The PDK used here is ASAP7 with modified .lib files: the timing, capacitance and power values were changed, while the .lef, .gds and wire RC files are unchanged. All results below are for the modified .lib, and differ from what the original PDK gives.

===== src/rtl/lisp_pkg.sv =====
// Shared definitions for the lisp machine memory subsystem.
// Holds the word size, the hardware-register window decode and the arbiter enums.
package lisp_pkg;

    localparam int WORD_SIZE = 20;

    // A word address with bits [15:7] == 9'h1FF falls in the hardware-register window.
    localparam logic [8:0] HWREG_PREFIX = 9'h1FF;
    localparam int         HWREG_HI     = 15;
    localparam int         HWREG_LO     = 7;

    typedef enum logic [1:0] {
        ARB_A_PRI,
        ARB_B_FORCED,
        ARB_B_BURST
    } arb_state_e;

    typedef enum logic [1:0] {
        OWN_NONE,
        OWN_A,
        OWN_B
    } owner_e;

endpackage


===== src/rtl/mem_arb_owner_pipe.sv =====
// Tracks which port owns the read data returning from the memory next cycle
// and steers mem_rdata to that port, holding the other port's data.
module mem_arb_owner_pipe #(
    parameter int WORD_SIZE = lisp_pkg::WORD_SIZE
) (
    input  logic                 clk,
    input  logic                 reset_n,
    input  logic                 a_gnt,
    input  logic                 a_we,
    input  logic                 b_gnt,
    input  logic                 b_we,
    input  logic                 b_hwreg,
    input  logic [WORD_SIZE-1:0] mem_rdata,
    output logic                 a_rvalid,
    output logic [WORD_SIZE-1:0] a_rdata,
    output logic                 b_rvalid,
    output logic [WORD_SIZE-1:0] b_rdata,
    output logic                 b_err
);
    import lisp_pkg::*;

    owner_e               owner_q, owner_d;
    logic                 err_q, err_d;
    logic                 hwrd_q, hwrd_d;
    logic [WORD_SIZE-1:0] a_hold_q, a_hold_d;
    logic [WORD_SIZE-1:0] b_hold_q, b_hold_d;

    always_comb begin
        owner_d = OWN_NONE;
        if (a_gnt && !a_we) begin
            owner_d = OWN_A;
        end else if (b_gnt && !b_we) begin
            owner_d = OWN_B;
        end
        err_d  = b_gnt && b_hwreg;
        hwrd_d = b_gnt && !b_we && b_hwreg;

        // Gated by reset so an access in flight when reset hits never reports.
        a_rvalid = reset_n && (owner_q == OWN_A);
        b_rvalid = reset_n && (owner_q == OWN_B);
        b_err    = reset_n && err_q;

        a_rdata = a_rvalid ? mem_rdata : a_hold_q;
        b_rdata = b_hold_q;
        if (b_rvalid) begin
            b_rdata = hwrd_q ? '0 : mem_rdata;
        end
        a_hold_d = a_rdata;
        b_hold_d = b_rdata;
    end

    always_ff @(posedge clk) begin
        if (!reset_n) begin
            owner_q  <= OWN_NONE;
            err_q    <= 1'b0;
            hwrd_q   <= 1'b0;
            a_hold_q <= '0;
            b_hold_q <= '0;
        end else begin
            owner_q  <= owner_d;
            err_q    <= err_d;
            hwrd_q   <= hwrd_d;
            a_hold_q <= a_hold_d;
            b_hold_q <= b_hold_d;
        end
    end

endmodule


===== src/rtl/mem_port_arbiter.sv =====
// Two-port arbiter for the single-port word memory: A has priority, B gets bursts.
// Define MEM_ARB_STARVE_GUARD_EN to add the B starvation guard (ARB_B_FORCED).
module mem_port_arbiter #(
    parameter int WORD_SIZE    = lisp_pkg::WORD_SIZE,
    parameter int STARVE_LIMIT = 8,
    parameter int MAX_BURST    = 4
) (
    input  logic                 clk,
    input  logic                 reset_n,
    input  logic                 a_req,
    input  logic [WORD_SIZE-1:0] a_addr,
    input  logic                 a_we,
    input  logic [WORD_SIZE-1:0] a_wdata,
    output logic                 a_gnt,
    output logic                 a_rvalid,
    output logic [WORD_SIZE-1:0] a_rdata,
    input  logic                 b_req,
    input  logic [WORD_SIZE-1:0] b_addr,
    input  logic                 b_we,
    input  logic [WORD_SIZE-1:0] b_wdata,
    input  logic                 b_lock,
    output logic                 b_gnt,
    output logic                 b_rvalid,
    output logic [WORD_SIZE-1:0] b_rdata,
    output logic                 b_err,
    output logic [WORD_SIZE-1:0] mem_addr,
    output logic [WORD_SIZE-1:0] mem_wdata,
    output logic                 mem_we,
    input  logic [WORD_SIZE-1:0] mem_rdata
);
    import lisp_pkg::*;

    if (STARVE_LIMIT < 1 || STARVE_LIMIT > 255) begin : g_bad_starve
        $error("STARVE_LIMIT out of range 1..255");
    end
    if (MAX_BURST < 1 || MAX_BURST > 15) begin : g_bad_burst
        $error("MAX_BURST out of range 1..15");
    end

    localparam logic [3:0] BURST_MAX = 4'(MAX_BURST);

    arb_state_e state_q, state_d;
    logic [3:0] burst_q, burst_d;
    logic       use_pri;
    logic       burst_go;
    logic       b_hwreg;

`ifdef MEM_ARB_STARVE_GUARD_EN
    localparam logic [7:0] STARVE_MAX = 8'(STARVE_LIMIT);
    logic [7:0] starve_q, starve_d;
`endif

    assign b_hwreg = (b_addr[HWREG_HI:HWREG_LO] == HWREG_PREFIX);

    always_comb begin
        state_d  = state_q;
        burst_d  = burst_q;
        a_gnt    = 1'b0;
        b_gnt    = 1'b0;
        use_pri  = 1'b0;
        burst_go = b_req && b_lock && (burst_q < BURST_MAX);
`ifdef MEM_ARB_STARVE_GUARD_EN
        starve_d = starve_q;
`endif
        unique case (state_q)
`ifdef MEM_ARB_STARVE_GUARD_EN
            ARB_B_FORCED: begin
                b_gnt    = b_req;
                state_d  = ARB_A_PRI;
                burst_d  = '0;
                starve_d = '0;
            end
`endif
            ARB_B_BURST: begin
                if (burst_go) begin
                    b_gnt   = 1'b1;
                    burst_d = burst_q + 4'd1;
`ifdef MEM_ARB_STARVE_GUARD_EN
                    starve_d = '0;
`endif
                end else begin
                    use_pri = 1'b1;
                end
            end
            default: use_pri = 1'b1;
        endcase

        // A burst that ends falls straight back to fixed priority this cycle.
        if (use_pri) begin
            a_gnt   = a_req;
            b_gnt   = b_req && !a_req;
            state_d = ARB_A_PRI;
            burst_d = '0;
            if (b_gnt && b_lock) begin
                state_d = ARB_B_BURST;
                burst_d = 4'd1;
            end
`ifdef MEM_ARB_STARVE_GUARD_EN
            if (b_req && !b_gnt) begin
                starve_d = (starve_q == STARVE_MAX) ? starve_q : starve_q + 8'd1;
            end else begin
                starve_d = '0;
            end
            if (b_req && (starve_d == STARVE_MAX)) begin
                state_d = ARB_B_FORCED;
            end
`endif
        end

        if (!reset_n) begin
            a_gnt = 1'b0;
            b_gnt = 1'b0;
        end
    end

    always_comb begin
        mem_addr  = '0;
        mem_wdata = '0;
        mem_we    = 1'b0;
        if (a_gnt) begin
            mem_addr  = a_addr;
            mem_wdata = a_wdata;
            mem_we    = a_we;
        end else if (b_gnt) begin
            mem_addr  = b_addr;
            mem_wdata = b_wdata;
            mem_we    = b_we && !b_hwreg;
        end
    end

    always_ff @(posedge clk) begin
        if (!reset_n) begin
            state_q <= ARB_A_PRI;
            burst_q <= '0;
`ifdef MEM_ARB_STARVE_GUARD_EN
            starve_q <= '0;
`endif
        end else begin
            state_q <= state_d;
            burst_q <= burst_d;
`ifdef MEM_ARB_STARVE_GUARD_EN
            starve_q <= starve_d;
`endif
        end
    end

    mem_arb_owner_pipe #(
        .WORD_SIZE(WORD_SIZE)
    ) u_owner_pipe (
        .clk      (clk),
        .reset_n  (reset_n),
        .a_gnt    (a_gnt),
        .a_we     (a_we),
        .b_gnt    (b_gnt),
        .b_we     (b_we),
        .b_hwreg  (b_hwreg),
        .mem_rdata(mem_rdata),
        .a_rvalid (a_rvalid),
        .a_rdata  (a_rdata),
        .b_rvalid (b_rvalid),
        .b_rdata  (b_rdata),
        .b_err    (b_err)
    );

endmodule

===== config.mk =====
export PLATFORM = asap7
export DESIGN_NAME = mem_port_arbiter
export DESIGN_NICKNAME = d
export VERILOG_FILES = /design/src/rtl/lisp_pkg.sv /design/src/rtl/mem_arb_owner_pipe.sv /design/src/rtl/mem_port_arbiter.sv
export SDC_FILE = /design/constraint.sdc
export NUM_CORES = 1
export LEC_CHECK = 0
export BUFFER_PORTS_ARGS = -buffer_cell BUFx2_ASAP7_75t_R
export CORE_ASPECT_RATIO = 0.5
export CORE_MARGIN = 0.75
export CORE_UTILIZATION = 48
export CORNER = TC
export DETAILED_ROUTE_END_ITERATION = 12
export GPL_TIMING_DRIVEN = 0
export PLACE_DENSITY = 0.87
export SYNTH_ARGS = -nofsm -noshare
export SYNTH_HDL_FRONTEND = slang
export SYNTH_SLANG_ARGS = --single-unit
export TC_NLDM_LIB_FILES = /design/modified/asap7sc7p5t_AO_RVT_TT_nldm_211120.lib /design/modified/asap7sc7p5t_INVBUF_RVT_TT_nldm_220122.lib /design/modified/asap7sc7p5t_OA_RVT_TT_nldm_211120.lib /design/modified/asap7sc7p5t_SIMPLE_RVT_TT_nldm_211120.lib /design/modified/asap7sc7p5t_SEQ_RVT_TT_nldm_220123.lib

===== constraint.sdc =====
# times in ps, capacitances in fF
create_clock -name clk -period 790 [get_ports clk]
set_clock_uncertainty 10 [all_clocks]
set_input_delay 79 -clock clk [delete_from_list [all_inputs] [get_ports clk]]
set_output_delay 79 -clock clk [all_outputs]
set_load 10 [all_outputs]

===== asap7_excerpts/config.mk =====
# From asap7/config.mk (excerpt)
# The design's config.mk overrides what is set with ?=.
export DONT_USE_CELLS          = *x1p*_ASAP7* *xp*_ASAP7*
export DONT_USE_CELLS          += SDF* ICG*
export IO_PLACER_H             ?= M4
export IO_PLACER_V             ?= M5
export PLACE_DENSITY ?= 0.60
export MIN_ROUTING_LAYER       ?= M2
export MIN_CLK_ROUTING_LAYER   ?= M4
export MAX_ROUTING_LAYER       ?= M7

===== asap7_excerpts/tech.lef =====
# From asap7/lef/asap7_tech_1x_201209.lef (excerpt)
LAYER M1
  TYPE ROUTING ;
  DIRECTION VERTICAL ;
  PITCH 0.036 ;
  WIDTH 0.018 ;
END M1
LAYER M2
  TYPE ROUTING ;
  DIRECTION HORIZONTAL ;
  WIDTH 0.018 ;
  PITCH 0.045 0.036 ;
END M2
LAYER M3
  TYPE ROUTING ;
  DIRECTION VERTICAL ;
  PITCH 0.036 ;
  WIDTH 0.018 ;
END M3
LAYER M4
  TYPE ROUTING ;
  DIRECTION HORIZONTAL ;
  PITCH 0.048 ;
  WIDTH 0.024 ;
END M4
LAYER M5
  TYPE ROUTING ;
  DIRECTION VERTICAL ;
  PITCH 0.048 ;
  WIDTH 0.024 ;
END M5
LAYER M6
  TYPE ROUTING ;
  DIRECTION HORIZONTAL ;
  PITCH 0.064 ;
  WIDTH 0.032 ;
END M6
LAYER M7
  TYPE ROUTING ;
  DIRECTION VERTICAL ;
  PITCH 0.064 ;
  WIDTH 0.032 ;
  TYPE ROUTING ;
  DIRECTION VERTICAL ;
END M7
# From asap7/lef/asap7sc7p5t_28_R_1x_220121a.lef (excerpt)
SITE asap7sc7p5t
  CLASS CORE ;
  SIZE 0.054 BY 0.270 ;
END asap7sc7p5t

===== asap7_excerpts/setRC.tcl =====
# From asap7/setRC.tcl (excerpt)
# Resistance in kohm and capacitance in fF, per um of wire. Final timing uses extracted values instead.
set_layer_rc -layer M2 -resistance 4.62311E-02 -capacitance 1.84542E-01
set_layer_rc -layer M3 -resistance 3.63251E-02 -capacitance 1.53955E-01
set_layer_rc -layer M4 -resistance 2.03083E-02 -capacitance 1.89434E-01
set_layer_rc -layer M5 -resistance 1.93005E-02 -capacitance 1.71593E-01
set_layer_rc -layer M6 -resistance 1.18619E-02 -capacitance 1.76146E-01
set_layer_rc -layer M7 -resistance 1.25311E-02 -capacitance 1.47030E-01
set_wire_rc -signal -resistance 3.23151E-02 -capacitance 1.73323E-01
set_wire_rc -clock -resistance 5.13971E-02 -capacitance 1.44549E-01

===== asap7_excerpts/modified/cells.lib =====
/* Modified .lib (not the original ASAP7 values) */
/* Excerpt of the modified library that the flow read. Cells: for some kinds of gate, the type with
   the most instances after synthesis (run 1). Some cells of the worst setup path after synthesis
   (run 1) are included. Delay tables are given for some arcs of that path, cut to the rows and
   columns near its slews and loads. Where several tables fit an arc's edges, the slowest sets its
   delay; tables that set no delay on this path are left out. The other tables are samples, cut to
   their first index points. All files have the units and conditions of the first. Everything else
   is left out. */
/* /design/modified/asap7sc7p5t_AO_RVT_TT_nldm_211120.lib (modified) */
library (asap7sc7p5t_AO_RVT_TT_nldm_211120) {
  delay_model : table_lookup;
  capacitive_load_unit (1,ff);
  leakage_power_unit : "1pW";
  time_unit : "1ps";
  voltage_unit : "1V";
  input_threshold_pct_fall : 50;
  input_threshold_pct_rise : 50;
  nom_voltage : 0.7;
  output_threshold_pct_fall : 50;
  output_threshold_pct_rise : 50;
  slew_lower_threshold_pct_fall : 10;
  slew_lower_threshold_pct_rise : 10;
  slew_upper_threshold_pct_fall : 90;
  slew_upper_threshold_pct_rise : 90;
  lu_table_template (delay_template_7x7_x1) {
    variable_1 : input_net_transition;
    variable_2 : total_output_net_capacitance;
  }
  power_lut_template (power_template_7x7_x1) {
    variable_1 : input_transition_time;
    variable_2 : total_output_net_capacitance;
  }
  cell (AO22x1_ASAP7_75t_R) {
    area : 0.13122;
    leakage_power () {
      value : 125.029;
    }
    pin (Y) {
      direction : output;
      function : "(A1 * A2) + (B1 * B2)";
      timing () {
        related_pin : "B1";
        timing_sense : positive_unate;
        timing_type : combinational;
        when : "(!A1 * A2 * B2)";
        cell_rise (delay_template_7x7_x1) {
          index_1 ("10, 20, 40");
          index_2 ("5.76, 11.52");
          values ( \
            "39.2955, 60.0753", \
            "41.3177, 62.1048", \
            "44.8892, 65.698" \
          );
        }
      }
      internal_power () {
        related_pin : "B2";
        when : "(!A1 * !A2 * B1)";
        rise_power (power_template_7x7_x1) {
          index_1 ("5, 10, 20");
          index_2 ("0.72, 1.44, 2.88");
          values ( \
            "0.0871492, 0.0907208, 0.094101", \
            "0.0847728, 0.0879799, 0.0914357", \
            "0.0807565, 0.0828675, 0.0860773" \
          );
        }
      }
    }
    pin (A1) {
      direction : input;
      capacitance : 0.377019;
    }
    pin (A2) {
      direction : input;
      capacitance : 0.412662;
    }
    pin (B1) {
      direction : input;
      capacitance : 0.400901;
    }
    pin (B2) {
      direction : input;
      capacitance : 0.427676;
    }
  }
}
/* /design/modified/asap7sc7p5t_INVBUF_RVT_TT_nldm_220122.lib (modified) */
library (asap7sc7p5t_INVBUF_RVT_TT_nldm_211120) {
  lu_table_template (delay_template_7x7_x1) {
    variable_1 : input_net_transition;
    variable_2 : total_output_net_capacitance;
  }
  cell (BUFx2_ASAP7_75t_R) {
    area : 0.0729;
    leakage_power () {
      value : 206.003;
    }
    pin (Y) {
      direction : output;
      function : "A";
    }
    pin (A) {
      direction : input;
      capacitance : 0.625106;
    }
  }
  cell (BUFx6f_ASAP7_75t_R) {
    area : 0.1458;
    pin (Y) {
      direction : output;
      function : "A";
      timing () {
        related_pin : "A";
        timing_sense : positive_unate;
        timing_type : combinational;
        cell_rise (delay_template_7x7_x1) {
          index_1 ("10, 20, 40, 80");
          index_2 ("5.76, 11.52, 23.04");
          values ( \
            "28.2546, 34.6425, 46.5624", \
            "33.1983, 39.5597, 51.4689", \
            "40.7861, 47.2173, 59.1861", \
            "51.1562, 57.6993, 69.6835" \
          );
        }
      }
    }
    pin (A) {
      direction : input;
      capacitance : 1.40736;
    }
  }
  cell (INVx1_ASAP7_75t_R) {
    area : 0.04374;
    leakage_power () {
      value : 112.038;
    }
    pin (Y) {
      direction : output;
      function : "!A";
      timing () {
        related_pin : "A";
        timing_sense : negative_unate;
        timing_type : combinational;
        cell_rise (delay_template_7x7_x1) {
          index_1 ("5, 10");
          index_2 ("0.72, 1.44, 2.88");
          values ( \
            "6.14736, 8.75871, 13.8622", \
            "7.74243, 10.3382, 15.4085" \
          );
        }
      }
    }
    pin (A) {
      direction : input;
      capacitance : 0.657124;
    }
  }
}
/* /design/modified/asap7sc7p5t_OA_RVT_TT_nldm_211120.lib (modified) */
library (asap7sc7p5t_OA_RVT_TT_nldm_211120) {
  lu_table_template (delay_template_7x7_x1) {
    variable_1 : input_net_transition;
    variable_2 : total_output_net_capacitance;
  }
  power_lut_template (power_template_7x7_x1) {
    variable_1 : input_transition_time;
    variable_2 : total_output_net_capacitance;
  }
  cell (OA211x2_ASAP7_75t_R) {
    area : 0.11664;
    pin (Y) {
      direction : output;
      function : "(A1 * B * C) + (A2 * B * C)";
      timing () {
        related_pin : "A2";
        timing_sense : positive_unate;
        timing_type : combinational;
        cell_rise (delay_template_7x7_x1) {
          index_1 ("10, 20, 40");
          index_2 ("1.44, 2.88, 5.76");
          values ( \
            "39.6071, 45.6897, 55.8288", \
            "44.0862, 50.2145, 60.3428", \
            "52.3441, 58.3902, 68.5439" \
          );
        }
      }
    }
    pin (A1) {
      direction : input;
      capacitance : 0.517378;
    }
    pin (A2) {
      direction : input;
      capacitance : 0.547922;
    }
    pin (B) {
      direction : input;
      capacitance : 0.417441;
    }
    pin (C) {
      direction : input;
      capacitance : 0.428721;
    }
  }
  cell (OA21x2_ASAP7_75t_R) {
    area : 0.10206;
    leakage_power () {
      value : 309.41;
    }
    pin (Y) {
      direction : output;
      function : "(A1 * B) + (A2 * B)";
      internal_power () {
        related_pin : "B";
        when : "(!A1 * A2)";
        rise_power (power_template_7x7_x1) {
          index_1 ("5, 10");
          index_2 ("1.44, 2.88, 5.76");
          values ( \
            "0.209391, 0.21951, 0.229776", \
            "0.204927, 0.214741, 0.225269" \
          );
        }
      }
    }
    pin (A1) {
      direction : input;
      capacitance : 0.587965;
    }
    pin (A2) {
      direction : input;
      capacitance : 0.619984;
    }
    pin (B) {
      direction : input;
      capacitance : 0.607013;
    }
  }
}
/* /design/modified/asap7sc7p5t_SIMPLE_RVT_TT_nldm_211120.lib (modified) */
library (asap7sc7p5t_SIMPLE_RVT_TT_nldm_211120) {
  lu_table_template (delay_template_7x7_x1) {
    variable_1 : input_net_transition;
    variable_2 : total_output_net_capacitance;
  }
  cell (AND2x2_ASAP7_75t_R) {
    area : 0.08748;
    leakage_power () {
      value : 290.585;
    }
    pin (Y) {
      direction : output;
      function : "(A * B)";
    }
    pin (A) {
      direction : input;
      capacitance : 0.492993;
    }
    pin (B) {
      direction : input;
      capacitance : 0.536848;
    }
  }
  cell (AND3x2_ASAP7_75t_R) {
    area : 0.10206;
    pin (Y) {
      direction : output;
      function : "(A * B * C)";
      timing () {
        related_pin : "C";
        timing_sense : positive_unate;
        timing_type : combinational;
        cell_rise (delay_template_7x7_x1) {
          index_1 ("5, 10");
          index_2 ("1.44, 2.88");
          values ( \
            "42.4245, 48.6978", \
            "43.9099, 50.2134" \
          );
        }
      }
    }
    pin (A) {
      direction : input;
      capacitance : 0.602267;
    }
    pin (B) {
      direction : input;
      capacitance : 0.561821;
    }
    pin (C) {
      direction : input;
      capacitance : 0.595796;
    }
  }
  cell (NOR2x1_ASAP7_75t_R) {
    area : 0.08748;
    leakage_power () {
      value : 159.202;
    }
    pin (Y) {
      direction : output;
      function : "(!A * !B)";
      timing () {
        related_pin : "A";
        timing_sense : negative_unate;
        timing_type : combinational;
        cell_rise (delay_template_7x7_x1) {
          index_1 ("5, 10, 20");
          index_2 ("0.72, 1.44");
          values ( \
            "11.2054, 14.5927", \
            "13.0207, 16.4348", \
            "15.903, 19.702" \
          );
        }
      }
    }
    pin (A) {
      direction : input;
      capacitance : 1.14155;
    }
    pin (B) {
      direction : input;
      capacitance : 1.15959;
    }
  }
  cell (OR2x2_ASAP7_75t_R) {
    area : 0.08748;
    leakage_power () {
      value : 327.405;
    }
    pin (Y) {
      direction : output;
      function : "(A) + (B)";
      timing () {
        related_pin : "A";
        timing_sense : positive_unate;
        timing_type : combinational;
        cell_rise (delay_template_7x7_x1) {
          index_1 ("5, 10");
          index_2 ("1.44, 2.88, 5.76");
          values ( \
            "25.4185, 30.0534, 38.3447", \
            "27.8422, 32.499, 40.794" \
          );
        }
      }
    }
    pin (A) {
      direction : input;
      capacitance : 0.532053;
    }
    pin (B) {
      direction : input;
      capacitance : 0.546802;
    }
  }
  cell (XOR2x2_ASAP7_75t_R) {
    area : 0.16038;
    leakage_power () {
      value : 335.013;
    }
    pin (Y) {
      direction : output;
      function : "(A * !B) + (!A * B)";
      timing () {
        related_pin : "A";
        timing_sense : positive_unate;
        timing_type : combinational;
        when : "!B";
        cell_rise (delay_template_7x7_x1) {
          index_1 ("5, 10, 20");
          index_2 ("1.44, 2.88, 5.76");
          values ( \
            "27.9968, 32.7449, 40.8824", \
            "29.4629, 34.2077, 42.3451", \
            "32.1814, 36.9041, 45.0131" \
          );
        }
      }
    }
    pin (A) {
      direction : input;
      capacitance : 1.07738;
    }
    pin (B) {
      direction : input;
      capacitance : 1.13728;
    }
  }
}
/* /design/modified/asap7sc7p5t_SEQ_RVT_TT_nldm_220123.lib (modified) */
library (asap7sc7p5t_SEQ_RVT_TT_nldm_220123) {
  lu_table_template (delay_template_7x7) {
    variable_1 : input_net_transition;
    variable_2 : total_output_net_capacitance;
  }
  power_lut_template (passive_power_template_7x1) {
    variable_1 : input_transition_time;
  }
  cell (DFFHQNx1_ASAP7_75t_R) {
    area : 0.2916;
    leakage_power () {
      value : 491.637;
    }
    pin (QN) {
      direction : output;
      function : "IQN";
      timing () {
        related_pin : "CLK";
        timing_sense : non_unate;
        timing_type : rising_edge;
        cell_rise (delay_template_7x7) {
          index_1 ("5, 10");
          index_2 ("0.72, 1.44");
          values ( \
            "42.6659, 47.1002", \
            "44.2363, 48.6756" \
          );
        }
      }
    }
    pin (CLK) {
      direction : input;
      capacitance : 0.375041;
      internal_power () {
        when : "(!D * !QN)";
        fall_power (passive_power_template_7x1) {
          index_1 ("5, 10, 20");
          values ( \
            "0.453331, 0.45062, 0.44596" \
          );
        }
      }
    }
    pin (D) {
      direction : input;
      capacitance : 0.441469;
    }
    ff (IQN,IQNN) {
      clocked_on : "CLK";
      next_state : "!D";
    }
  }
}

Results with the modified .lib:
### After elaboration in Yosys (flattened, before gate mapping)

Cells that the tools add are included.
W data, S select, Z words.

| word-level totals | value |
|---|---|
| bits in registers | 50 |
| input bits | 107 |
| logic and storage cells | 59 |

| operators by class | value |
|---|---|
| add/subtract/negate cells | 1 |
| $lt $le $gt $ge | 1 |
| eq/ne operators | 4 |
| muxes and demuxes | 24 |
| bitwise gates (word level) | 1 |
| reduce and logical (&&, ||, !) cells | 20 |

Operators by type and width:

| kind | count |
|---|---|
| $mux W20 | 7 |
| $logic_and A1 B1 Y1 | 12 |
| $mux W1 | 12 |
| $mux W4 | 3 |
| $eq A9 B9 Y1 const B | 1 |
| $add A4 B1 Y4 const B | 1 |
| $eq A2 B2 Y1 const B | 2 |
| $logic_not A1 Y1 | 4 |
| $lt A4 B3 Y1 const B | 1 |
| $mux W2 | 2 |
| $reduce_bool A2 Y1 | 2 |
| $eq A2 B1 Y1 const B | 1 |
| $reduce_and A2 Y1 | 1 |
| $reduce_or A2 Y1 | 1 |
| $not A1 Y1 | 1 |

### Depth between registers and ports, before layout

Gate-level depths: netlist (run 1).

| depth | value |
|---|---|
| depth in word-level cells | 9 |
| mapped depth | 6 |

### Hierarchy

Synthesis (run 1) repeated with hierarchy kept, for this count alone.

| unflattened totals | value |
|---|---|
| cells, all modules | 400 |
| area total of the unflattened synthesis | 47.239 um^2 |

Modules (own cells, without submodules):

| module | times used | cells each | area an instance (um^2) | seq. area each (um^2) |
|---|---|---|---|---|
| mem_arb_owner_pipe | 1 | 317 | 37.733 | 12.830 |
| mem_port_arbiter | 1 | 83 | 9.506 | 1.166 |

### Least setup slack after synthesis (run 1)

Ideal clock, no wire load.

| timing path | value |
|---|---|
| kind | input -> output |
| from | input b_lock |
| to | output mem_addr[10] |
| data arrival time | 312.4 ps |
| required time | 701.0 ps |
| setup slack | 388.6 ps |
| stages on the path | 5 |
| path buffers | 2 |
| path through | AND3x2 -> OA211x2 -> BUFx6f -> BUFx6f -> AO22x1 |

| on the way | value |
|---|---|
| word-level cells in the longest chain between the ends | 8 |

Ends and longest elaborated chain:

| what | RTL line | source |
|---|---|---|
| from (decl) | mem_port_arbiter.sv:21 | `input logic b_lock,` |
| $logic_and A1 B1 Y1 * (2 in series) | mem_port_arbiter.sv:61 | `burst_go = b_req && b_lock && (burst_q < BURST_MAX);` |
| $mux W1 | mem_port_arbiter.sv:75 | `if (burst_go) begin` |
| $mux W1 | mem_port_arbiter.sv:65 | `unique case (state_q)` |
| $mux W1 * | mem_port_arbiter.sv:89 | `if (use_pri) begin` |
| $mux W1 * | mem_port_arbiter.sv:110 | `if (!reset_n) begin` |
| net b_gnt | mem_port_arbiter.sv:22 | `output logic b_gnt,` |
| $mux W20 * | mem_port_arbiter.sv:124 | `end else if (b_gnt) begin` |
| $mux W20 * | mem_port_arbiter.sv:120 | `if (a_gnt) begin` |
| to (decl) | mem_port_arbiter.sv:26 | `output logic [WORD_SIZE-1:0] mem_addr,` |

The timed path passes the listed nets; every way through them passes the cells marked *.

### Worst setup path in the final report (run 1)

| timing path | value |
|---|---|
| from | register state_q[1] |
| to | output mem_addr[9] |

| on the way | value |
|---|---|
| word-level cells in the longest chain between the ends | 6 |

Ends and longest elaborated chain:

| what | RTL line | source |
|---|---|---|
| from (decl) | mem_port_arbiter.sv:42 | `arb_state_e state_q, state_d;` |
| from (signal assigned) | mem_port_arbiter.sv:139 | `state_q <= state_d;` |
| $eq A2 B2 Y1 * | mem_port_arbiter.sv:65 |  |
| $mux W1 | mem_port_arbiter.sv:65 |  |
| $mux W1 | mem_port_arbiter.sv:89 |  |
| $mux W1 | mem_port_arbiter.sv:110 |  |
| $mux W20 | mem_port_arbiter.sv:124 |  |
| $mux W20 * | mem_port_arbiter.sv:120 |  |

Mark *: on every way between the ends. The rest lies on a longest branch, timed or not.

### The excerpt's cells in the synthesized netlist (run 1)

Instances and area:

| library cell | count | area of all instances (um^2) |
|---|---|---|
| DFFHQNx1 | 48 | 13.997 |
| OA21x2 | 40 | 4.082 |
| AO22x1 | 30 | 3.937 |
| INVx1 | 27 | 1.181 |
| AND2x2 | 24 | 2.100 |
| OA211x2 | 23 | 2.683 |
| NOR2x1 | 22 | 1.925 |
| OR2x2 | 20 | 1.750 |
| BUFx2 | 11 | 0.802 |
| BUFx6f | 8 | 1.166 |
| XOR2x2 | 1 | 0.160 |
| AND3x2 | 1 | 0.102 |
| other types (11) | 49 | 5.190 |
| total | 304 | 39.074 |

### Worst setup path after synthesis (run 1), arc by arc

Ideal clock, no wire load.

| start of the path | value |
|---|---|
| kind | input -> output |
| input arrival | 79.0 ps |

Arcs:

| library cell | pins | edge in and out | input transition (ps) | fanout | load capacitance (fF) | cell delay (ps) | output arrival (ps) |
|---|---|---|---|---|---|---|---|
| AND3x2 | C->Y | rise->rise | 0.0 | 4 | 2.57 | 45.8 | 124.8 |
| OA211x2 | A2->Y | rise->rise | 29.1 | 2 | 2.03 | 50.3 | 175.2 |
| BUFx6f | A->Y | rise->rise | 25.0 | 10 | 6.25 | 35.6 | 210.8 |
| BUFx6f | A->Y | rise->rise | 20.7 | 10 | 13.61 | 42.0 | 252.8 |
| AO22x1 | B1->Y | rise->rise | 36.5 | 1 | 10.00 | 59.6 | 312.4 |

| at the end point | value |
|---|---|
| data arrival time | 312.4 ps |
| required time | 701.0 ps |
| setup slack | 388.6 ps |

Results with the modified .lib:
==> results of run 1 <==
[kinds of logic (layout without fill, tap and decap cells)]
kind of cell	after synthesis	count (layout)
AOI/OAI and AO/OA	125	125
and+or+nand+nor	75	75
buffers and inverters	55	255
DFF	48	48
xor gates and xnor gates	1	1
[critical path, stage by stage (launching register included)]
cell	delay (ps)
DFFHQNx1	54
INVx1	11
AND3x2	49
OA211x2	52
BUFx6f	37
BUFx3	43
AO22x2	24
BUFx2	55
[metal layers]
layer	vias to the layer above	share of wire (%)	global-route usage, %
M1	1458	-	-
M2	1693	36	22.0
M3	315	42	19.4
M4	132	13	5.75
M5	0	9.9	4.88
M6	0	0	0
M7	-	0	0
[cell usage in the layout, fill, tap and decap left out]
cell / netlist / layout
AND2x2: 24 / 24
OA21x2: 40 / 40
BUFx12f: 1 / 1
BUFx10: 0 / 1
AOI211x1: 1 / 1
OA211x2: 23 / 23
OR3x2: 1 / 1
BUFx4f: 0 / 1
AO22x1: 30 / 30
INVx3: 1 / 2
NOR2x1: 22 / 22
BUFx6f: 8 / 8
DFFHQNx1: 48 / 48
AO21x1: 20 / 20
INVx2: 1 / 1
OR2x2: 20 / 20
AO32x1: 1 / 1
BUFx2: 11 / 203
AND4x1: 4 / 4
AO22x2: 10 / 10
BUFx3: 6 / 6
INVx1: 27 / 27
AND3x2: 1 / 1
XOR2x2: 1 / 1
AND3x1: 3 / 3
BUFx4: 0 / 5
[registers in the layout, summed over array words and instances (netlist names)]
register and cells:
burst_q 3, u_owner_pipe.a_hold_q 20, u_owner_pipe.b_hold_q 20, u_owner_pipe.err_q 1
state_q 1, u_owner_pipe.hwrd_q 1, u_owner_pipe.owner_q 2
[path summary, 6_finish.rpt]
kind / from / to / slack, ps / cells past startpoint
setup reg to reg: u_owner_pipe.owner_q[0]$_SDFF_PN0_ / u_owner_pipe.a_hold_q[18]$_SDFF_PN0_ / 513 / 6
hold reg to reg: burst_q[1]$_SDFF_PN0_ / burst_q[2]$_SDFF_PN0_ / 72 / 2
setup / recovery: state_q[1]$_SDFFE_PN0P_ / mem_addr[9] / 284 / 7
hold / removal: b_we / u_owner_pipe.hwrd_q$_SDFF_PN0_ / 17 / 3
[power groups by stage]
stage / clock network [mW] / registers [mW] / logic, mW
2_1_floorplan: 0 / 0.0611 / 0.0387
3_5_place_dp: 0 / 0.0612 / 0.0604
3_3_place_gp: 0 / 0.0612 / 0.0603
4_1_cts: 0.0455 / 0.0586 / 0.0605
6_report: 0.0452 / 0.0586 / 0.0603
5_1_grt: 0.0475 / 0.0586 / 0.0621
[cell type report]
cell class | instances | area (µm²) | area share [%]
sequential | 48 | 14.0 | 25.3
timing repair buffer | 192 | 14.0 | 25.3
clock inverter | 1 | 0.0729 | 0.132
clock buffer | 7 | 0.831 | 1.50
inverter | 29 | 1.31 | 2.37
tap | 46 | 1.34 | 2.42
multi-input combinational | 201 | 21.0 | 38.0
buffer | 26 | 2.76 | 4.98
==> insert_results.sql, run 1 <==
INSERT INTO impl_metrics (metric_group, metric, value, unit) VALUES
('sta', 'finalWorstPathRequiredPeriod', '506', 'ps'),
('yosys', 'synth_seq_cells', '48', ''),
('yosys', 'synth-adder-area-share', '0', '%'),
('yosys', 'synth_most_common_cell', 'DFFHQNx1', ''),
('clock_network', 'clock_sinks', '48', ''),
('place', 'setup_slack_after_placement', '321', 'ps'),
('final_layout', 'final.fill_count', '444', ''),
('critical_path', 'end_kind', 'primary output', ''),
('die', 'core_area', '79.1', 'µm²'),
('routing', 'drtAntennaViolNets', '0', ''),
('power_and_ir_drop', 'p_seq_share', '35.7', '%'),
('routing', 'route.detailed.drc', '0', ''),
('sta', 'tightest_slew', '80.3', 'ps'),
('routing', 'wirelength', '996', 'µm'),
('critical_path', 'path_max_fanout', '10', ''),
('place', 'detailedPlacementHpwl', '839', 'µm'),
('final_layout', 'fin_area', '55.3', 'µm²'),
('routing', 'wl_m3', '414', 'µm'),
('clock_network', 'maximum_root_to_sink_buffer_count', '2', ''),
('yosys', 'synth_compound_area_share', '36.3', '%'),
('routing', 'drt_pass1_iterations', '4', ''),
('power_and_ir_drop', 'worst_ir_drop_vdd', '1.51', 'mV'),
('yosys', 'synth.yosys.seq_area_share', '35.8', '%'),
('yosys', 'post_synth_and_or_nand_nor_area_fraction', '17.0', '%'),
('sta', 'timing.final.setup_violations', '0', ''),
('clock_network', 'htree_levels', '2', ''),
('routing', 'wl_m2', '355', 'µm'),
('clock_network', 'post-cts-setup-buffers', '0', ''),
('final_layout', 'stdcell_count', '550', ''),
('yosys', 'yosys_warnings', '1', ''),
('flow_run', 'max_cap_viol_count', '0', ''),
('clock_network', 'clock_tree_from_tritoncts', 'built', ''),
('place', 'count_of_placed_standard_cells_including_taps', '542', ''),
('die', 'starting_density', '49.4', '%'),
('sta', 'rsz0062_at_grt', 'false', ''),
('critical_path', 'worstPathRequired', '701', 'ps'),
('clock_network', 'clk_root_buffer_cell', 'BUFx4', ''),
('clock_network', 'hold_bufs_inserted_after_cts', '0', ''),
('power_and_ir_drop', 'internal-power', '0.108', 'mW'),
('yosys', 'synth_xor_area_share', '0.410', '%'),
('clock_network', 'cts_buffers', '5', ''),
('status', 'run_status', 'finished, final reports clean', ''),
('yosys', 'synthesized_area_divided_by_synthesized_cell_count', '0.129', 'µm²'),
('power_and_ir_drop', 'power_density', '2970', 'nW/µm²'),
('sta', 'max_clock_freq', '1980', 'MHz'),
('critical_path', 'startpoint_type', 'flop', ''),
('clock_network', 'cts.clk_slew.worst_paths', '34', 'ps'),
('yosys', 'netlist.top_cell.by_area', 'DFFHQNx1', ''),
('clock_network', 'worstSkewPairLatency', '88', 'ps'),
('global_route', 'grt.overflow.total', '0', ''),
('die', 'fp.dieArea', '112', 'µm²'),
('power_and_ir_drop', 'netSwitchingPower', '0.0562', 'mW'),
('yosys', 'synth_area', '39.1', 'µm²'),
('yosys', 'synth_top_cells_by_count', '48 x DFFHQNx1, 40 x OA21x2, 30 x AO22x1', ''),
('critical_path', 'crit_arrival', '417', 'ps'),
('sta', 'final_max_slew_viol_count', '0', ''),
('worst_hold_path', 'hold_path.class', 'in -> reg', ''),
('global_route', 'grt_first_pass_wirelength', '1560', 'µm'),
('sta', 'fin_hold_ws', '17.0', 'ps'),
('routing', 'wire_per_inst', '1.81', 'µm'),
('die', 'rows', '23', ''),
('yosys', 'asyncSetResetFlopFracSynth', '0', '%'),
('final_layout', 'final_net_count', '610', ''),
('routing', 'viasPerCell', '6.54', ''),
('sta', 'final_worst_slack', '284', 'ps'),
('global_route', 'grt_start_max_net_pins', '16', ''),
('die', 'i_o_pins', '193', ''),
('die', 'die_height', '7.88', 'µm'),
('global_route', 'first_global_vias', '3648', ''),
('yosys', 'yosys_most_used_dff', 'DFFHQNx1', ''),
('yosys', 'synth_top_area_share', '35.8', '%');
No activity file was read; power rests on OpenSTA's default activity.
==> inputs of run 2 (changes only) <==
--- a/config.mk
+++ b/config.mk
@@ -8,11 +8,11 @@
 export BUFFER_PORTS_ARGS = -buffer_cell BUFx2_ASAP7_75t_R
 export CORE_ASPECT_RATIO = 0.5
 export CORE_MARGIN = 0.75
-export CORE_UTILIZATION = 48
+export CORE_UTILIZATION = 41
 export CORNER = TC
 export DETAILED_ROUTE_END_ITERATION = 12
 export GPL_TIMING_DRIVEN = 0
-export PLACE_DENSITY = 0.87
+export PLACE_DENSITY = 0.79
 export SYNTH_ARGS = -nofsm -noshare
 export SYNTH_HDL_FRONTEND = slang
 export SYNTH_SLANG_ARGS = --single-unit
==> constraint.sdc (replaced) <==
# times in ps, capacitances in fF
create_clock -name clk -period 430 [get_ports clk]
set_clock_uncertainty 10 [all_clocks]
set_input_delay 43 -clock clk [delete_from_list [all_inputs] [get_ports clk]]
set_output_delay 43 -clock clk [all_outputs]
set_load 10 [all_outputs]
Results with the modified .lib:
==> insert_results.sql, run 2 (synthesis gave the netlist of run 1 again) <==
INSERT INTO impl_metrics (metric_group, metric, value, unit) VALUES
('status', 'run_status', 'complete, but fails checks', ''),
('status', 'violated_checks', 'negative setup slack', ''),
('die', 'starting_density', '42.0', '%'),
('sta', 'finalWorstPathRequiredPeriod', '448', 'ps'),
('global_route', 'total_track_usage', '9.62', '%'),
('critical_path', 'crit_arrival', '395', 'ps'),
('sta', 'fin_hold_ws', '9.77', 'ps'),
('power_and_ir_drop', 'overall_power_consumption', '0.330', 'mW'),
('die', 'die_x', '15.3', 'µm'),
('critical_path', 'criticalPathCategory', 'reg -> out', ''),
('final_layout', 'mostFrequentLayoutCell', 'BUFx2', ''),
('critical_path', 'cp_slowest_stage_delay', '57', 'ps'),
('clock_network', 'clock_sinks', '48', ''),
('power_and_ir_drop', 'leakagePower', '129', 'nW'),
('routing', 'wire_per_inst', '1.84', 'µm'),
('clock_network', 'clock_tree_from_tritoncts', 'built', ''),
('power_and_ir_drop', 'power_density', '5340', 'nW/µm²'),
('sta', 'final-hold-violation-count', '0', ''),
('worst_hold_path', 'hold_path.class', 'in -> reg', ''),
('sta', 'max_clock_freq', '2230', 'MHz'),
('clock_network', 'htree_levels', '2', ''),
('die', 'core_area', '92.9', 'µm²'),
('power_and_ir_drop', 'worst_ir_drop_vdd', '1.50', 'mV'),
('routing', 'drt_pass1_iterations', '2', ''),
('final_layout', 'layout_common_cells', '121 x BUFx2, 64 x BUFx6f, 48 x DFFHQNx1', ''),
('global_route', 'grt_start_max_net_pins', '15', ''),
('place', 'final_weighted_congestion_in_routability_driven_placement', '0.546', ''),
('final_layout', 'area_growth_syn_to_layout', '58.0', '%'),
('die', 'i_o_pins', '193', ''),
('die', 'fp.dieArea', '129', 'µm²'),
('critical_path', 'critical_path.slowest_cell', 'OA211x2', ''),
('global_route', 'grt.overflow.total', '0', ''),
('place', 'detailedPlacementHpwl', '843', 'µm'),
('critical_path', 'critical_path.cell_chain', 'INVx1, AND3x4, OA211x2, BUFx6f, BUFx6f, AO22x1, BUFx6f', ''),
('clock_network', 'cts_buffers', '5', ''),
('critical_path', 'worstPathRequired', '377', 'ps'),
('clock_network', 'post-cts-setup-buffers', '0', ''),
('sta', 'final_max_slew_viol_count', '0', ''),
('routing', 'drtAntennaViolNets', '0', ''),
('sta', 'rsz0062_at_grt', 'true', ''),
('sta', 'period_share', '104', '%'),
('routing', 'detailroute.via_count', '3641', ''),
('die', 'die_height', '8.40', 'µm'),
('clock_network', 'clk_root_buffer_cell', 'BUFx4', ''),
('clock_network', 'worstSkewPairLatency', '88', 'ps'),
('flow_run', 'max_cap_viol_count', '0', ''),
('sta', 'timing.final.setup_violations', '42', ''),
('routing', 'route.detailed.drc', '0', ''),
('final_layout', 'biggest_regs', 'u_owner_pipe.a_hold_q x20, u_owner_pipe.b_hold_q x20, burst_q x3', ''),
('routing', 'wirelength', '1030', 'µm'),
('final_layout', 'num_antenna_cells', '0', ''),
('routing', 'viasPerCell', '6.49', ''),
('critical_path', 'end_kind', 'primary output', ''),
('sta', 'tightest_slew', '83.7', 'ps'),
('sta', 'final_worst_slack', '-17.7', 'ps'),
('critical_path', 'critical-path-top-cell-by-count', 'BUFx6f', ''),
('global_route', 'grt_first_pass_wirelength', '1580', 'µm'),
('sta', 'max_slew_margin', '73.8', '%'),
('critical_path', 'path_max_fanout', '10', ''),
('die', 'rows', '25', ''),
('clock_network', 'cts.clk_slew.worst_paths', '35', 'ps'),
('clock_network', 'maximum_root_to_sink_buffer_count', '2', ''),
('final_layout', 'final_net_count', '617', ''),
('place', 'placement.io_buffers', '192', ''),
('critical_path', 'startpoint_type', 'flop', ''),
('routing', 'drtIter0Drc', '69', ''),
('final_layout', 'drive_above_1_share', '70.8', '%'),
('global_route', 'first_global_vias', '3689', '');
run 2: cell types whose count changed in the layout (fill, tap and decap cells not counted):
| cell | previous run | this run |
|---|---|---|
| AND3x2 | 1 | 0 |
| BUFx5 | 0 | 2 |
| BUFx2 | 203 | 121 |
| AND3x4 | 0 | 1 |
| AO22x1 | 30 | 23 |
| BUFx4f | 1 | 4 |
| BUFx6f | 8 | 64 |
| AND2x4 | 0 | 9 |
| BUFx3 | 6 | 33 |
| AO22x2 | 10 | 17 |
| AND2x2 | 24 | 15 |
| INVx3 | 2 | 1 |
| BUFx12f | 1 | 3 |
run 2: stage by stage:
| stage | std cells | TNS, ps | util [%] | setup WS, ps | area [µm²] |
|---|---|---|---|---|---|
| floorplan | 304 | 0 | - | 89.5 | 39.1 |
| global placement | 546 | 0 | 58.7 | 31.8 | 54.5 |
| detailed placement | 546 | 0 | 58.7 | 32.5 | 54.5 |
| CTS | 561 | -555 | 65.0 | -17.8 | 60.4 |
| global route | 561 | -1302 | 66.4 | -31.0 | 61.7 |
| finish | 561 | -494 | 66.4 | -17.7 | 61.7 |
run 2: final timing paths:
kind	from	endpoint	slack, ps	depth (start not counted)
worst max-delay path	state_q[1]$_SDFFE_PN0P_	mem_addr[18]	-18	7
worst min-delay path	b_we	u_owner_pipe.hwrd_q$_SDFF_PN0_	10	4
worst max register to register	u_owner_pipe.owner_q[0]$_SDFF_PN0_	u_owner_pipe.a_hold_q[3]$_SDFF_PN0_	151	6
worst min register to register	burst_q[1]$_SDFF_PN0_	burst_q[2]$_SDFF_PN0_	73	2
run 2: critical path, delay by kind of cell (launching register included):
family / cells / cell delay [ps]
and+or+nand+nor: 1 / 39
buffers and inverters: 4 / 122
AOI/OAI and AO/OA: 2 / 87
DFF: 1 / 55
run 2: repair_timing:
| action | in CTS | in global routing |
|---|---|---|
| hold endpoints to repair | 6 | 0 |
| pin swaps | 2 | 1 |
| endpoints found under the setup margin | 65 | 83 |
| hold buffers | 4 | 0 |
| gates cloned | 3 | 0 |
| gates resized for setup | 178 | 50 |
run 2: power by group:
part,internal [mW],switching [mW],total [mW]
clock,0.0523,0.0360,0.0883
sequential,0.106,0.00111,0.108
combinational,0.0648,0.0687,0.134
total,0.224,0.106,0.330
run 2: layer usage:
metal | up-vias | wire length (µm) | track usage [%]
M3 | 282 | 440 | 17.6
M1 | 1472 | - | -
M4 | 120 | 119 | 5.30
M6 | 0 | 0 | 0
M2 | 1767 | 374 | 19.8
M7 | - | 0 | 0
M5 | 0 | 95 | 4.56
run 2: cell type report:
class,instances,area [µm²]
sequential,48,14.0
timing repair buffer,199,19.1
inverter,29,1.31
tap,50,1.46
multi-input combinational,201,21.7
fill,490,31.2
clock buffer,8,0.948
buffer,26,3.16
==> inputs of run 3 (changes only) <==
--- a/config.mk
+++ b/config.mk
@@ -13,6 +13,7 @@
 export DETAILED_ROUTE_END_ITERATION = 12
 export GPL_TIMING_DRIVEN = 0
 export PLACE_DENSITY = 0.79
+export SKIP_CTS_REPAIR_TIMING = 1
 export SYNTH_ARGS = -nofsm -noshare
 export SYNTH_HDL_FRONTEND = slang
 export SYNTH_SLANG_ARGS = --single-unit
Results with the modified .lib:
==> insert_results.sql, run 3 (synthesis gave the netlist of run 1 again) <==
INSERT INTO impl_metrics (metric_group, metric, value, unit) VALUES
('status', 'run_status', 'complete, but fails checks', ''),
('status', 'violated_checks', 'negative setup slack', ''),
('clock_network', 'cts.clk_slew.worst_paths', '35', 'ps'),
('critical_path', 'startpoint_type', 'flop', ''),
('sta', 'rsz0062_at_grt', 'true', ''),
('routing', 'detailroute.wirelength.m4', '122', 'µm'),
('die', 'core_area', '92.9', 'µm²'),
('routing', 'viasPerCell', '6.52', ''),
('die', 'die_x', '15.3', 'µm'),
('routing', 'wl_m3', '435', 'µm'),
('die', 'fp.dieArea', '129', 'µm²'),
('sta', 'fin_hold_ws', '9.04', 'ps'),
('final_layout', 'drive_above_1_share', '69.5', '%'),
('final_layout', 'num_antenna_cells', '0', ''),
('clock_network', 'clk_root_buffer_cell', 'BUFx4', ''),
('sta', 'max_slew_margin', '75.7', '%'),
('power_and_ir_drop', 'leakagePower', '125', 'nW'),
('routing', 'top_layer', 'M5', ''),
('sta', 'max_clock_freq', '2230', 'MHz'),
('routing', 'wire_per_inst', '1.82', 'µm'),
('critical_path', 'critical-path-top-cell-by-count', 'BUFx6f', ''),
('clock_network', 'cts_buffers', '5', ''),
('flow_run', 'max_cap_viol_count', '0', ''),
('sta', 'timing.final.setup_violations', '44', ''),
('final_layout', 'layout_common_cells', '126 x BUFx2, 58 x BUFx6f, 48 x DFFHQNx1', ''),
('critical_path', 'crit_arrival', '395', 'ps'),
('sta', 'final_max_slew_viol_count', '0', ''),
('power_and_ir_drop', 'worst_ir_drop_vdd', '1.48', 'mV'),
('global_route', 'grt_first_pass_wirelength', '1540', 'µm'),
('final_layout', 'area_growth_syn_to_layout', '55.4', '%'),
('critical_path', 'criticalPathCategory', 'reg -> out', ''),
('place', 'placement.io_buffers', '192', ''),
('critical_path', 'cp_slowest_stage_delay', '58', 'ps'),
('routing', 'drt_pass1_iterations', '2', ''),
('sta', 'tightest_slew', '77.8', 'ps'),
('power_and_ir_drop', 'power_density', '5380', 'nW/µm²'),
('critical_path', 'end_kind', 'primary output', ''),
('final_layout', 'fin_area', '60.7', 'µm²'),
('critical_path', 'path_delay_family', 'buffers and inverters', ''),
('critical_path', 'critical_path.cell_chain', 'INVx1, AND3x4, OA211x2, BUFx6f, BUFx6f, AO22x1, BUFx6f', ''),
('critical_path', 'critical_path.slowest_cell', 'OA211x2', ''),
('die', 'rows', '25', ''),
('place', 'detailedPlacementHpwl', '843', 'µm'),
('critical_path', 'worstPathRequired', '377', 'ps'),
('place', 'final_weighted_congestion_in_routability_driven_placement', '0.546', ''),
('routing', 'wl_m2', '367', 'µm'),
('die', 'starting_density', '42.0', '%'),
('routing', 'wirelength', '1020', 'µm'),
('global_route', 'total_track_usage', '9.32', '%'),
('clock_network', 'maximum_root_to_sink_buffer_count', '2', ''),
('global_route', 'first_global_vias', '3605', ''),
('sta', 'period_share', '104', '%'),
('routing', 'drtIter0Drc', '79', ''),
('critical_path', 'critical_path_buf_inv_count', '4', ''),
('clock_network', 'htree_levels', '2', ''),
('final_layout', 'mostFrequentLayoutCell', 'BUFx2', ''),
('global_route', 'grt_start_max_net_pins', '15', ''),
('clock_network', 'clock_sinks', '48', ''),
('sta', 'final_worst_slack', '-18.2', 'ps'),
('final_layout', 'biggest_regs', 'u_owner_pipe.a_hold_q x20, u_owner_pipe.b_hold_q x20, burst_q x3', ''),
('routing', 'drtAntennaViolNets', '0', ''),
('routing', 'detailroute.via_count', '3646', ''),
('clock_network', 'worstSkewPairLatency', '88', 'ps'),
('die', 'i_o_pins', '193', ''),
('final_layout', 'final_net_count', '615', ''),
('final_layout', 'final.fill_count', '500', ''),
('worst_hold_path', 'hold_path.class', 'in -> reg', ''),
('routing', 'route.detailed.drc', '0', ''),
('critical_path', 'path_max_fanout', '10', ''),
('global_route', 'grt.overflow.total', '0', ''),
('clock_network', 'clock_tree_from_tritoncts', 'built', ''),
('sta', 'finalWorstPathRequiredPeriod', '448', 'ps'),
('sta', 'final-hold-violation-count', '0', ''),
('place', 'setup_slack_after_placement', '32.5', 'ps'),
('die', 'die_height', '8.40', 'µm'),
('place', 'post_dp_cell_area', '54.5', 'µm²');
==> run 3: cell types whose count changed in the layout (fill, tap and decap cells not counted), sizes merged <==
cell,delta
BUF,-2
==> run 3: worst min-delay path: cells and delay by family <==
kind,cells,cell delay [ps]
buffers and inverters,3,56
AND/OR/NAND/NOR,1,22
==> run 3: final cells by class <==
class	instances	area (µm²)	share of cell area [%]
Multi-Input combinational cell	201	21.1	34.8
Timing Repair Buffer	197	18.6	30.7
Sequential cell	48	14.0	23.1
Buffer	26	3.24	5.33
Tap cell	50	1.46	2.40
Inverter	29	1.31	2.16
Clock buffer	8	0.948	1.56
==> run 3: power by group <==
group | internal (mW) | leakage [nW] | switching [mW] | total, mW
registers | 0.106 | 22.6 | 0.00111 | 0.108
logic | 0.0626 | 101 | 0.0678 | 0.131
clock network | 0.0523 | 1.83 | 0.0360 | 0.0883
total | 0.221 | 125 | 0.105 | 0.326
==> run 3: path summary, 6_finish.rpt <==
check,from,endpoint,slack [ps],depth (start not counted)
worst max-delay path,state_q[1]$_SDFFE_PN0P_,mem_wdata[10],-18,7
worst min-delay path,b_we,u_owner_pipe.hwrd_q$_SDFF_PN0_,9,4
worst max register to register,state_q[1]$_SDFFE_PN0P_,burst_q[0]$_SDFF_PN0_,154,5
worst min register to register,burst_q[1]$_SDFF_PN0_,burst_q[2]$_SDFF_PN0_,73,2
==> run 3: metrics by stage <==
step / util [%] / total power, mW / std cells / TNS [ps]
2_1_floorplan: - / 0.183 / 304 / 0
3_3_place_gp: 58.7 / 0.223 / 546 / 0
3_5_place_dp: 58.7 / 0.223 / 546 / 0
4_1_cts: 59.7 / 0.308 / 554 / -1768
5_1_grt: 65.3 / 0.335 / 559 / -1347
6_report: 65.3 / 0.326 / 559 / -514
==> run 3: routing by layer <==
layer | GRT usage [%] | up-vias
M7 | 0 | -
M6 | 0 | 0
M5 | 4.29 | 0
M4 | 5.48 | 120
M3 | 16.8 | 283
M2 | 19.3 | 1775
M1 | - | 1468
